## config.mk

```make
export PLATFORM = ihp-sg13g2
export DESIGN_NAME = decoder_e_md
export DESIGN_NICKNAME = d
export VERILOG_FILES = /design/src/rtl/decoder_e_md.sv
export SDC_FILE = /design/constraint.sdc
export NUM_CORES = 1
export LEC_CHECK = 0
export BUFFER_PORTS_ARGS = -buffer_cell sg13g2_buf_2
export CAP_MARGIN = 20
export CORE_MARGIN = 20
export CORE_UTILIZATION = 30
export DETAILED_ROUTE_END_ITERATION = 16
export GPL_ROUTABILITY_DRIVEN = 0
export GPL_TIMING_DRIVEN = 0
export REMOVE_ABC_BUFFERS = 1
export SLEW_MARGIN = 10
export SYNTH_ARGS = -nofsm -noshare
export SYNTH_HDL_FRONTEND = slang
export SYNTH_SLANG_ARGS = --single-unit
```

## constraint.sdc

```tcl
create_clock -name clk_i -period 1.55 [get_ports clk_i]
set_clock_uncertainty 0.15 [all_clocks]
set_input_delay 0.0775 -clock clk_i [delete_from_list [all_inputs] [get_ports clk_i]]
set_output_delay 0.0775 -clock clk_i [all_outputs]
set_load 0.1 [all_outputs]
```

## src/rtl/decoder_e_md.sv

```systemverilog
// EX-stage control: D/E instruction register, registered ALU decode and a multiply/divide
// issue sequencer with hi/lo hazard stall toward D. Optional md_cancel input via MD_CANCEL_EN.
module decoder_e_md #(
  parameter int unsigned OP_W        = 5,
  parameter int unsigned MULT_CYCLES = 5,
  parameter int unsigned DIV_CYCLES  = 10,
  parameter int unsigned CNT_W       = 4
) (
  input  logic              clk_i,
  input  logic              rst_ni,
`ifdef MD_CANCEL_EN
  input  logic              md_cancel_i,
`endif
  input  logic [31:0]       instr_d_i,
  input  logic              bubble_e_i,
  output logic              alu_src_o,
  output logic [1:0]        reg_dst_o,
  output logic [OP_W-1:0]   operator_o,
  output logic [31:0]       instr_e_o,
  output logic              md_start_o,
  output logic [1:0]        md_op_o,
  output logic              md_busy_o,
  output logic              md_done_o,
  output logic              hi_we_o,
  output logic              lo_we_o,
  output logic              stall_d_o
);

  localparam logic [CNT_W-1:0] MultLoad = CNT_W'(MULT_CYCLES - 1);
  localparam logic [CNT_W-1:0] DivLoad  = CNT_W'(DIV_CYCLES - 1);

  typedef enum logic [0:0] {StIdle, StBusy} md_state_e;

  md_state_e        state_q, state_d;
  logic [CNT_W-1:0] cnt_q, cnt_d;
  logic             start_q, start_d;
  logic [1:0]       md_op_q, md_op_d;
  logic             done_q, done_d;

  logic [31:0]      instr_e_q;
  logic             alu_src_q, hi_we_q, lo_we_q;
  logic [1:0]       reg_dst_q;
  logic [4:0]       op_q;

  logic [4:0]       op_dec;
  logic [1:0]       reg_dst_dec;
  logic             alu_src_dec, md_class_dec, muldiv_dec, hi_dec, lo_dec;
  logic             load_bubble, issue, cancel, busy;

`ifdef MD_CANCEL_EN
  assign cancel = md_cancel_i;
`else
  assign cancel = 1'b0;
`endif

  // Decode of the instruction in D; registered into E below.
  always_comb begin
    op_dec       = 5'd0;
    reg_dst_dec  = 2'b00;
    alu_src_dec  = 1'b0;
    md_class_dec = 1'b0;
    muldiv_dec   = 1'b0;
    hi_dec       = 1'b0;
    lo_dec       = 1'b0;
    case (instr_d_i[31:26])
      6'h00: begin
        case (instr_d_i[5:0])
          6'h00: begin op_dec = 5'd7;  reg_dst_dec = 2'b10; end
          6'h02: begin op_dec = 5'd9;  reg_dst_dec = 2'b10; end
          6'h03: begin op_dec = 5'd11; reg_dst_dec = 2'b10; end
          6'h04: begin op_dec = 5'd8;  reg_dst_dec = 2'b10; end
          6'h06: begin op_dec = 5'd10; reg_dst_dec = 2'b10; end
          6'h07: begin op_dec = 5'd12; reg_dst_dec = 2'b10; end
          6'h09: reg_dst_dec = 2'b10;
          6'h0A: begin op_dec = 5'd15; reg_dst_dec = 2'b10; end
          6'h10: begin op_dec = 5'd18; reg_dst_dec = 2'b10; md_class_dec = 1'b1; end
          6'h11: begin hi_dec = 1'b1; md_class_dec = 1'b1; end
          6'h12: begin op_dec = 5'd19; reg_dst_dec = 2'b10; md_class_dec = 1'b1; end
          6'h13: begin lo_dec = 1'b1; md_class_dec = 1'b1; end
          6'h18, 6'h19, 6'h1A, 6'h1B: begin muldiv_dec = 1'b1; md_class_dec = 1'b1; end
          6'h20, 6'h21: begin op_dec = 5'd5;  reg_dst_dec = 2'b10; end
          6'h22, 6'h23: begin op_dec = 5'd6;  reg_dst_dec = 2'b10; end
          6'h24: begin op_dec = 5'd1;  reg_dst_dec = 2'b10; end
          6'h25: begin op_dec = 5'd2;  reg_dst_dec = 2'b10; end
          6'h26: begin op_dec = 5'd3;  reg_dst_dec = 2'b10; end
          6'h27: begin op_dec = 5'd4;  reg_dst_dec = 2'b10; end
          6'h2A: begin op_dec = 5'd13; reg_dst_dec = 2'b10; end
          6'h2B: begin op_dec = 5'd14; reg_dst_dec = 2'b10; end
          default: ;
        endcase
      end
      // bltzal / bgezal link into $31
      6'h01: if (instr_d_i[20:17] == 4'b1000) reg_dst_dec = 2'b11;
      6'h03: reg_dst_dec = 2'b11;
      6'h08, 6'h09: begin op_dec = 5'd5;  reg_dst_dec = 2'b01; alu_src_dec = 1'b1; end
      6'h0A: begin op_dec = 5'd13; reg_dst_dec = 2'b01; alu_src_dec = 1'b1; end
      6'h0B: begin op_dec = 5'd14; reg_dst_dec = 2'b01; alu_src_dec = 1'b1; end
      6'h0C: begin op_dec = 5'd1;  reg_dst_dec = 2'b01; alu_src_dec = 1'b1; end
      6'h0D: begin op_dec = 5'd2;  reg_dst_dec = 2'b01; alu_src_dec = 1'b1; end
      6'h0E: begin op_dec = 5'd3;  reg_dst_dec = 2'b01; alu_src_dec = 1'b1; end
      // SPECIAL3 BSHFL: sa selects seb (0x10) or seh (0x18)
      6'h1F: begin
        if (instr_d_i[5:0] == 6'h20 && instr_d_i[10:6] == 5'h10) begin
          op_dec = 5'd17; reg_dst_dec = 2'b10;
        end else if (instr_d_i[5:0] == 6'h20 && instr_d_i[10:6] == 5'h18) begin
          op_dec = 5'd16; reg_dst_dec = 2'b10;
        end
      end
      6'h20, 6'h21, 6'h22, 6'h23, 6'h24, 6'h25, 6'h26: begin
        op_dec = 5'd5; reg_dst_dec = 2'b01; alu_src_dec = 1'b1;
      end
      6'h28, 6'h29, 6'h2A, 6'h2B, 6'h2E: begin op_dec = 5'd5; alu_src_dec = 1'b1; end
      default: ;
    endcase
  end

  // FSM outputs
  always_comb begin
    busy       = (state_q == StBusy) && !start_q;
    md_busy_o  = busy;
    md_start_o = start_q;
    md_done_o  = done_q;
    md_op_o    = md_op_q;
    stall_d_o  = (start_q | busy) & md_class_dec;
  end

  assign load_bubble = bubble_e_i | stall_d_o;
  assign issue       = !load_bubble && muldiv_dec && (state_q == StIdle);

  // FSM next state; the counter holds during the start cycle so busy lasts the full count.
  always_comb begin
    state_d = state_q;
    cnt_d   = cnt_q;
    done_d  = 1'b0;
    start_d = issue;
    md_op_d = issue ? instr_d_i[1:0] : 2'b00;
    case (state_q)
      StIdle: begin
        if (issue) begin
          state_d = StBusy;
          cnt_d   = instr_d_i[1] ? DivLoad : MultLoad;
        end
      end
      StBusy: begin
        if (cancel) begin
          state_d = StIdle;
          cnt_d   = '0;
        end else if (start_q) begin
          cnt_d = cnt_q;
        end else if (cnt_q == '0) begin
          state_d = StIdle;
          done_d  = 1'b1;
        end else begin
          cnt_d = cnt_q - 1'b1;
        end
      end
      default: state_d = StIdle;
    endcase
  end

  always_ff @(posedge clk_i) begin
    if (!rst_ni) begin
      state_q <= StIdle;
      cnt_q   <= '0;
      start_q <= 1'b0;
      md_op_q <= 2'b00;
      done_q  <= 1'b0;
    end else begin
      state_q <= state_d;
      cnt_q   <= cnt_d;
      start_q <= start_d;
      md_op_q <= md_op_d;
      done_q  <= done_d;
    end
  end

  always_ff @(posedge clk_i) begin
    if (!rst_ni) begin
      instr_e_q <= '0;
      alu_src_q <= 1'b0;
      reg_dst_q <= 2'b00;
      op_q      <= 5'd0;
      hi_we_q   <= 1'b0;
      lo_we_q   <= 1'b0;
    end else if (load_bubble) begin
      instr_e_q <= '0;
      alu_src_q <= 1'b0;
      reg_dst_q <= 2'b00;
      op_q      <= 5'd0;
      hi_we_q   <= 1'b0;
      lo_we_q   <= 1'b0;
    end else begin
      instr_e_q <= instr_d_i;
      alu_src_q <= alu_src_dec;
      reg_dst_q <= reg_dst_dec;
      op_q      <= op_dec;
      hi_we_q   <= hi_dec;
      lo_we_q   <= lo_dec;
    end
  end

  assign instr_e_o  = instr_e_q;
  assign alu_src_o  = alu_src_q;
  assign reg_dst_o  = reg_dst_q;
  assign operator_o = OP_W'(op_q);
  assign hi_we_o    = hi_we_q;
  assign lo_we_o    = lo_we_q;

endmodule
```

==> results of run 1 <==
==> where the power goes <==
group          internal [mW]  switching, mW
Sequential              1.81        0.00506
Combinational          0.138          0.248
Clock                  0.224          0.289
Total                   2.17          0.542
==> cells in the mapped netlist (all sizes together) <==
cell	instances
tiehi	1
nand3	7
buf	15
mux2	2
nor3	9
or2	5
a22oi	7
a21oi	21
and2	35
o21ai	18
nand2	18
or3	1
or4	2
nand3b	3
nor2	20
and4	1
nand2b	10
a21o	5
inv	10
nand4	3
a221oi	4
xnor2	1
nor2b	19
dfrbpq	51
nor4	6
==> kinds of logic after synthesis <==
kind of cell | Yosys count | share of synthesized area, %
AO/OA/AOI/OAI | 55 | 12.1
XOR/XNOR | 1 | 0.312
buffers and inverters | 25 | 4.71
flip-flops | 51 | 53.6
multiplexers | 2 | 0.779
other | 1 | 0.156
AND/OR/NAND/NOR | 139 | 28.3
==> cell usage in the layout, fill, tap and decap left out, drive strengths merged <==
cell type,count
buf,117
dfrbpq,51
tiehi,51
and2,35
dlygate4sd3,30
a21oi,21
nor2,20
nor2b,19
nand2,18
o21ai,18
inv,15
nand2b,10
nor3,9
a22oi,7
nand3,7
nor4,6
or2,5
a21o,5
a221oi,4
nand4,3
nand3b,3
mux2,2
or4,2
and4,1
xnor2,1
or3,1
==> path summary, 6_finish.rpt <==
kind | slack, ns | from | cells after the start | end
worst max-delay path | 0.09 | instr_d_i[27] | 10 | instr_e_o[13]
worst min-delay path | 0.008 | instr_d_i[28] | 3 | instr_e_o[28]
worst max register to register | 0.32 | md_start_o | 5 | operator_o[0]
worst min register to register | 0.18 | cnt_q[3] | 2 | cnt_q[3]
==> state kept, by name, summed over array words and instances (netlist names) <==
register / cells
md_op_o: 2
state_q: 1
cnt_q: 4
operator_o: 5
md_done_o: 1
lo_we_o: 1
md_start_o: 1
reg_dst_o: 2
hi_we_o: 1
instr_e_o: 32
alu_src_o: 1
==> layout make-up <==
class                           count  share of cell area (%)
Tie cell                           51                    5.73
Inverter                           10                   0.871
Clock buffer                        9                    2.02
Multi-Input combinational cell    197                    30.0
Sequential cell                    51                    38.7
Timing Repair Buffer              138                    22.3
Clock inverter                      5                   0.421
==> worst min-delay path, cell delays in order <==
cell and delay (ns):
buf_2 0.06, buf_1 0.13, and2_1 0.10
==> metrics by stage <==
| step | total power [mW] | std cells | instance area [um^2] |
|---|---|---|---|
| after floorplan | 2.06 | 309 | 4860 |
| after global placement | 2.16 | 391 | 5600 |
| after detailed placement | 2.18 | 416 | 5780 |
| after CTS | 2.74 | 461 | 6450 |
| after global routing | 2.81 | 461 | 6460 |
| final | 2.72 | 461 | 6460 |
==> per-layer routing <==
layer | GRT usage (%) | vias up | wire [um]
Metal1 | - | 1291 | -
Metal2 | 13.9 | 1091 | 5790
Metal3 | 7.84 | 65 | 4490
Metal4 | 0.289 | 0 | 325
Metal5 | 0 | - | 0
==> repair_timing <==
item / in CTS / in global routing
pin swaps: 1 / 2
hold buffers: 30 / 0
endpoints found under the setup margin: 17 / 9
gates resized for setup: 5 / 3
setup buffers: 1 / 2
hold endpoints to repair: 35 / 0
==> impl_results.md, run 1 <==
- Synthesized cell area: 0.00466 mm^2
- Crit Path Max Fanout: 8
- Slew @ Worst Pin: 0.248 ns
- TritonCTS Buffers: 9
- Setup TNS: 0 ns
- Tmin final: 1.46 ns
- Synth warn: 1
- N_diodes: 0
- Area leader, netlist: dfrbpq_1
- Slowest cell delay on critical path: 0.23 ns
- Synth top area cells: dfrbpq_1 54%, and2_1 6.6%, a21oi_1 3.7%
- Largest net degree at the start of global routing: 9
- # IOs: 83
- Starting Density: 31.0%
- Vias in the first global route: 2425
- Hpwl dp: 7.96 mm
- Max Fclk: 684 MHz
- CP required: 1.52 ns
- Clock sink count: 51
- Fin. Hold Viols: 0
- Slew margin rel.: 90.1%
- Final WL: 10.6 mm
- Routed wire per std cell: 23.0 um
- Full die area: 0.0271 mm^2
- Congestion Overflow GR: 0
- CP Class: primary input to register
- Synthesized instance count: 274
- Status: completed
- Setup ws final: 0.0883 ns
- CP Capture Type: register
- Area Growth Syn to Fin: 38.7%
- Initial antenna violation count: 0
- Worst vdd ir: 4.84 mV
- Area share of the largest cell type after synthesis: 53.6%
- First-pass GRT wire length: 15.9 mm
- Pre-antenna DRT Iters: 4
- Fin Hold WS: 0.00825 ns
- Layout cell share with drive strength beyond 1: 25.4%
- Core area: 0.0150 mm^2
- Die W: 165 um
- Period utilization: 94.3%
- Nets: 493
- Tap Cells: 0
- Drt drc: 0
- Root buf cell: buf_4
- CP Data Arrival Time: 1.44 ns
- Slew Viols, Final: 0
- Setup violations, final: 0
- Fillers: 916
- CP Cell Sequence: buf_2 -> buf_1 -> buf_2 -> nor4_2 -> and4_2 -> buf_2 -> a21oi_2 -> buf_1 -> buf_1 -> and2_1
- Vias: 2447
- Slowest stage cell on the critical path: and4_2
- Clk buf depth: 2
- Final core occ: 43.0%
- Yosys cell types: 37
- CTS tree: done
- FF+latch area: 0.00250 mm^2
- CP Launch Type: primary input
- Worst min path class: primary input to register
- Power Density: 420 mW/mm^2
- MaxCap Viol Count: 0
- Yosys reg bits: 51
- Row Count: 32
- Clock slew at reported path FFs: 0.05 ns
- Avg Vias per Cell: 5.31
- Total Routing Usage GR: 5.32%
- H-Tree Level Count: 3
- CP bufs+invs: 6
- Buffers added on ports: 82
- 1st-iter DRT viols: 163
- Area of the multi-input gates: 0.00194 mm^2
- Clock latency on the worst-skew pair: 0.23 ns
- Placement Setup Slack: -0.457 ns
- Max-fanout violation count: 0
- Routed Antenna Nets: 0
- Crit path max-delay family: buffers and inverters
- Syn_area_per_cell: 17.0 um^2
- Die Span Y: 165 um
- Leak: 573 nW
- Sequential area share after synthesis: 53.6%
(Power assumes the default switching activity.)
==> inputs of run 2 (changes only) <==
clock period = 1.8 ns   (was 1.55 ns; I/O delays follow)
==> run 2 against run 1 <==
  * Register-to-register slack improved by 0.17 ns
  * Clock-buffer cell count stayed put
  * Sequential cell count unchanged
  * Worst setup slack worse by 0.0038 ns
  * Clock power decreased by 14%
  * Worst hold slack improved by 0.015 ns
  * Critical endpoint is now operator_o[0]
  * Highest routed layer unchanged
==> impl_results.md, run 2 (synthesized netlist as in run 1, its figures left out) <==
- Status: completed
- CP Launch Type: primary input
- CP Data Arrival Time: 1.67 ns
- N_diodes: 0
- Worst vdd ir: 3.33 mV
- Full die area: 0.0271 mm^2
- Routed wire per std cell: 22.9 um
- Core area: 0.0150 mm^2
- CP bufs+invs: 4
- Setup violations, final: 0
- CP Class: primary input to register
- Row Count: 32
- Area Growth Syn to Fin: 37.8%
- Slew Viols, Final: 0
- Largest net degree at the start of global routing: 9
- Max Fclk: 583 MHz
- Routed Antenna Nets: 0
- TritonCTS Buffers: 9
- Slowest stage cell on the critical path: dlygate4sd3_1
- Hold path endpoint: instr_e_o[28]
- Avg Vias per Cell: 5.30
- Starting Density: 31.0%
- Crit path max-delay family: buffers and inverters
- Layout cell share with drive strength beyond 1: 24.2%
- CP required: 1.75 ns
- Die W: 165 um
- Final WL: 10.5 mm
- Congestion Overflow GR: 0
- Root buf cell: buf_4
- Die Span Y: 165 um
- Hold path depth: 3
- Crit Path Max Fanout: 8
- Reg2reg end: alu_src_o
- Slew @ Worst Pin: 0.247 ns
- Clock latency on the worst-skew pair: 0.23 ns
- Power Density: 363 mW/mm^2
- Max-fanout violation count: 0
- Slew margin rel.: 90.2%
- Metal4 WL: 349 um
- Leak: 575 nW
- R2R Path Start: md_start_o
- Reg2reg path depth: 6
- Hold Crit Start: instr_d_i[28]
- Slowest cell delay on critical path: 0.36 ns
- H-Tree Level Count: 3
- Post-CTS setup buffer count: 0
- Clk buf depth: 2
- Initial antenna violation count: 0
- Hpwl dp: 7.96 mm
- 1st-iter DRT viols: 162
- Tmin final: 1.72 ns
- Fin Hold WS: 0.0231 ns
- # IOs: 83
- Clock sink count: 51
- Metal3 wire length: 4.42 mm
- Nets: 491
- CP Cell Sequence: dlygate4sd3_1 -> buf_2 -> nor2b_1 -> and4_2 -> and2_2 -> nand2b_2 -> buf_1 -> buf_2 -> a221oi_1
- CTS tree: done
- Vias in the first global route: 2410
- RSZ-0062 raised after global routing: no
- Total Routing Usage GR: 5.31%
- Reg2reg setup slack: 0.49 ns
- Most frequent cells in the layout: 83 x buf_2, 51 x dfrbpq_1, 51 x tiehi, 34 x and2_1, 29 x dlygate4sd3_1
- Worst min path class: primary input to register
- Max FFs per register: 32
- Drt drc: 0
- Most common cell on crit path: buf_2
- Period utilization: 95.3%
- Buffers added on ports: 82
- Pre-antenna DRT Iters: 4
- Fin. Hold Viols: 0
- MaxCap Viol Count: 0
- Clock slew at reported path FFs: 0.05 ns
- Vias: 2433
- CP Capture Type: register
- Tap Cells: 0
- Most common cell after layout, fill and taps aside: buf_2
- Metal2 wire length: 5.73 mm
- First-pass GRT wire length: 15.9 mm
- Total power: 2.33 mW
-- run 2: cell types whose count changed in the layout (fill, tap and decap cells not counted) --
cell           delta
buf_1             +4
buf_2             -4
buf_4             -1
dlygate4sd3_1     -1
nor2_1            +1
nor2_2            -1
-- run 2: worst max path at each step --
stage             startpoint            end  slack (ns)  cells past startpoint
5_1_grt         instr_d_i[4]  operator_o[0]      0.0005                      9
3_3_place_gp   instr_d_i[27]        lo_we_o        0.18                      6
2_1_floorplan     md_start_o       cnt_q[1]       -0.16                      5
4_1_cts         instr_d_i[4]  operator_o[0]       0.007                      9
3_5_place_dp   instr_d_i[27]  operator_o[0]       -0.22                     10
6_report        instr_d_i[4]  operator_o[0]        0.08                      9
-- run 2: cell type report --
class / count / area [um^2]
clock buffer: 9 / 131
clock inverter: 5 / 27.2
fill: 920 / 8620
inverter: 10 / 56.2
multi-input combinational: 197 / 1930
sequential: 51 / 2500
tie: 51 / 370
timing repair buffer: 136 / 1400
-- run 2: per-stage QoR --
stage | cell area (um^2) | utilization [%] | setup WS (ns) | setup TNS [ns] | std cells
6_report | 6420 | 42.7 | 0.0845 | 0 | 459
3_5_place_dp | 5780 | 38.5 | -0.219 | -1.80 | 416
4_1_cts | 6410 | 42.7 | 0.00709 | 0 | 459
5_1_grt | 6420 | 42.7 | 0.000532 | 0 | 459
3_3_place_gp | 5600 | 37.2 | 0.177 | 0 | 391
2_1_floorplan | 4860 | - | -0.156 | -0.499 | 309
-- run 2: power by group --
part	switching (mW)	internal, mW
combinational	0.213	0.117
sequential	0.00436	1.56
clock	0.245	0.193
-- run 2: worst reg2reg max path: stages (launching register included) --
cell and delay [ns]:
dfrbpq_1 0.20, or2_2 0.16, and2_2 0.10, nand2b_2 0.09
buf_1 0.15, buf_2 0.16, nor4_1 0.15
-- run 2: metal layers --
layer	GRT usage [%]	share of wire (%)	vias up
Metal2	14.0	55	1074
Metal4	0.170	3.3	0
Metal3	7.84	42	69
Metal5	0	0	-
Metal1	-	-	1290
-- run 2: what timing repair did --
action	in CTS	in global routing
setup endpoints to repair	0	8
resized for setup	0	2
hold buffers	29	0
hold endpoints to repair	34	0
==> inputs of run 3 (changes only) <==
CORE_ASPECT_RATIO = 1.75   (was not set)
==> run 3 against run 2 <==
  * Register-to-register slack worse by 0.07 ns
  * First-iteration DRC count increased by 9.9%
  * Worst hold slack gained 0.012 ns
  * Critical path depth is the same
  * Global-route usage grew 0.52 points
  * Critical endpoint is now reg_dst_o[1]
  * Largest cell class unchanged
==> impl_results.md, run 3 (synthesized netlist as in run 1, its figures left out) <==
- Status: completed
- Reg2reg setup slack: 0.42 ns
- CP Data Arrival Time: 1.54 ns
- CP Capture Type: register
- Starting Density: 31.3%
- Root buf cell: buf_8
- Avg Vias per Cell: 5.38
- Sequential Power Share: 61.2%
- Fin. Hold Viols: 0
- Routed wire per std cell: 24.6 um
- Clock share of power: 25.9%
- Clock slew at reported path FFs: 0.03 ns
- CTS tree: done
- Die W: 134 um
- Tap Cells: 0
- MaxCap Viol Count: 0
- Net Sw Frac: 19.8%
- Leak: 551 nW
- Area Growth Syn to Fin: 39.5%
- Nets: 496
- N_diodes: 0
- Most frequent cells in the layout: 82 x buf_2, 51 x dfrbpq_1, 51 x tiehi, 34 x and2_1, 34 x buf_1
- Period utilization: 91.0%
- Core area: 0.0149 mm^2
- Row Count: 42
- CP required: 1.70 ns
- Crit Path Max Fanout: 8
- Setup violations, final: 0
- Hpwl dp: 8.99 mm
- Full die area: 0.0275 mm^2
- Clock sink count: 51
- 1st-iter DRT viols: 178
- Worst vdd ir: 2.28 mV
- Die Span Y: 205 um
- Drt drc: 0
- Total Routing Usage GR: 5.83%
- Tmin final: 1.64 ns
- Psw: 0.510 mW
- Comb pwr share: 13.0%
- Initial antenna violation count: 0
- DP Area: 0.00579 mm^2
- Worst min path class: primary input to register
- Buffers added on ports: 82
- Max FFs per register: 32
- Internal: 2.06 mW
- Slew @ Worst Pin: 0.247 ns
- Clock latency on the worst-skew pair: 0.18 ns
- Slew margin rel.: 90.1%
- Max-fanout violation count: 0
- H-Tree Level Count: 3
- Power Density: 395 mW/mm^2
- Finished Cell Area: 0.00650 mm^2
- RSZ-0062 raised after global routing: no
- Max Fclk: 611 MHz
- Layout cell share with drive strength beyond 1: 23.7%
- # IOs: 83
- Final WL: 11.4 mm
- Vias: 2496
- First-pass GRT wire length: 16.9 mm
- Setup TNS: 0 ns
- Clk buf depth: 2
- Congestion Overflow GR: 0
- Vias in the first global route: 2378
- Routed Antenna Nets: 0
- Most common cell after layout, fill and taps aside: buf_2
- Largest net degree at the start of global routing: 9
- Pre-antenna DRT Iters: 4
- Slew Viols, Final: 0
- CP Launch Type: primary input
- CP Class: primary input to register
- TritonCTS Buffers: 9
-- run 3: cell types whose count changed in the layout (fill, tap and decap cells not counted) --
| cell | delta |
|---|---|
| buf_1 | +10 |
| buf_4 | -9 |
| dlygate4sd3_1 | -4 |
| buf_2 | -1 |
| buf_8 | +9 |
-- run 3: repair_timing --
| item | CTS | global route |
|---|---|---|
| setup endpoints to repair | 0 | 19 |
| hold buffers | 25 | 0 |
| resized for setup | 0 | 1 |
| hold endpoints to repair | 30 | 0 |
| setup buffers | 0 | 9 |
-- run 3: routing by layer --
layer / global-route usage (%) / wire, um
Metal5: 0 / 0
Metal2: 17.8 / 7040
Metal3: 6.81 / 3980
Metal4: 0 / 380
-- run 3: worst paths after layout --
check,startpoint,end,cells after the start
worst min register to register,cnt_q[3],cnt_q[3],2
worst min-delay path,instr_d_i[1],hi_we_o,3
worst max-delay path,rst_ni,reg_dst_o[1],9
worst max register to register,md_start_o,reg_dst_o[1],6
-- run 3: worst max-delay path, cell delays in order --
cell and delay, ns:
dlygate4sd3_1 0.34, buf_2 0.11, nor2b_1 0.16, inv_1 0.10, a21oi_2 0.17, buf_1 0.17
buf_1 0.17, nand3_1 0.13, a21oi_1 0.09
-- run 3: final cells by class --
type | count | area [um^2]
flip-flops and latches | 51 | 2500
multi-input cells | 197 | 1930
fillers | 952 | 8360
clock inverters | 5 | 27.2
repair buffers | 141 | 1400
inverters | 10 | 56.2
tie cells | 51 | 370
clock buffers | 9 | 212
-- run 3: power by group through the flow --
stage / Clock (mW) / Sequential [mW] / Combinational (mW)
2_1_floorplan: 0 / 1.68 / 0.0867
3_3_place_gp: 0 / 1.58 / 0.278
3_5_place_dp: 0 / 1.58 / 0.293
4_1_cts: 0.689 / 1.57 / 0.328
5_1_grt: 0.734 / 1.57 / 0.355
6_report: 0.664 / 1.57 / 0.333
-- run 3: metrics by stage --
stage | power (mW) | hold slack (ns) | utilization [%] | worst slack (ns) | cells
after floorplan | 1.77 | -0.00367 | - | -0.156 | 309
after global placement | 1.86 | 0.0915 | 37.7 | 0.159 | 391
after detailed placement | 1.88 | 0.0835 | 39.0 | -0.168 | 417
after CTS | 2.59 | 0.0209 | 43.3 | 0.0266 | 456
after global routing | 2.66 | 0.0455 | 43.7 | 0.00515 | 464
final | 2.57 | 0.0347 | 43.7 | 0.162 | 464
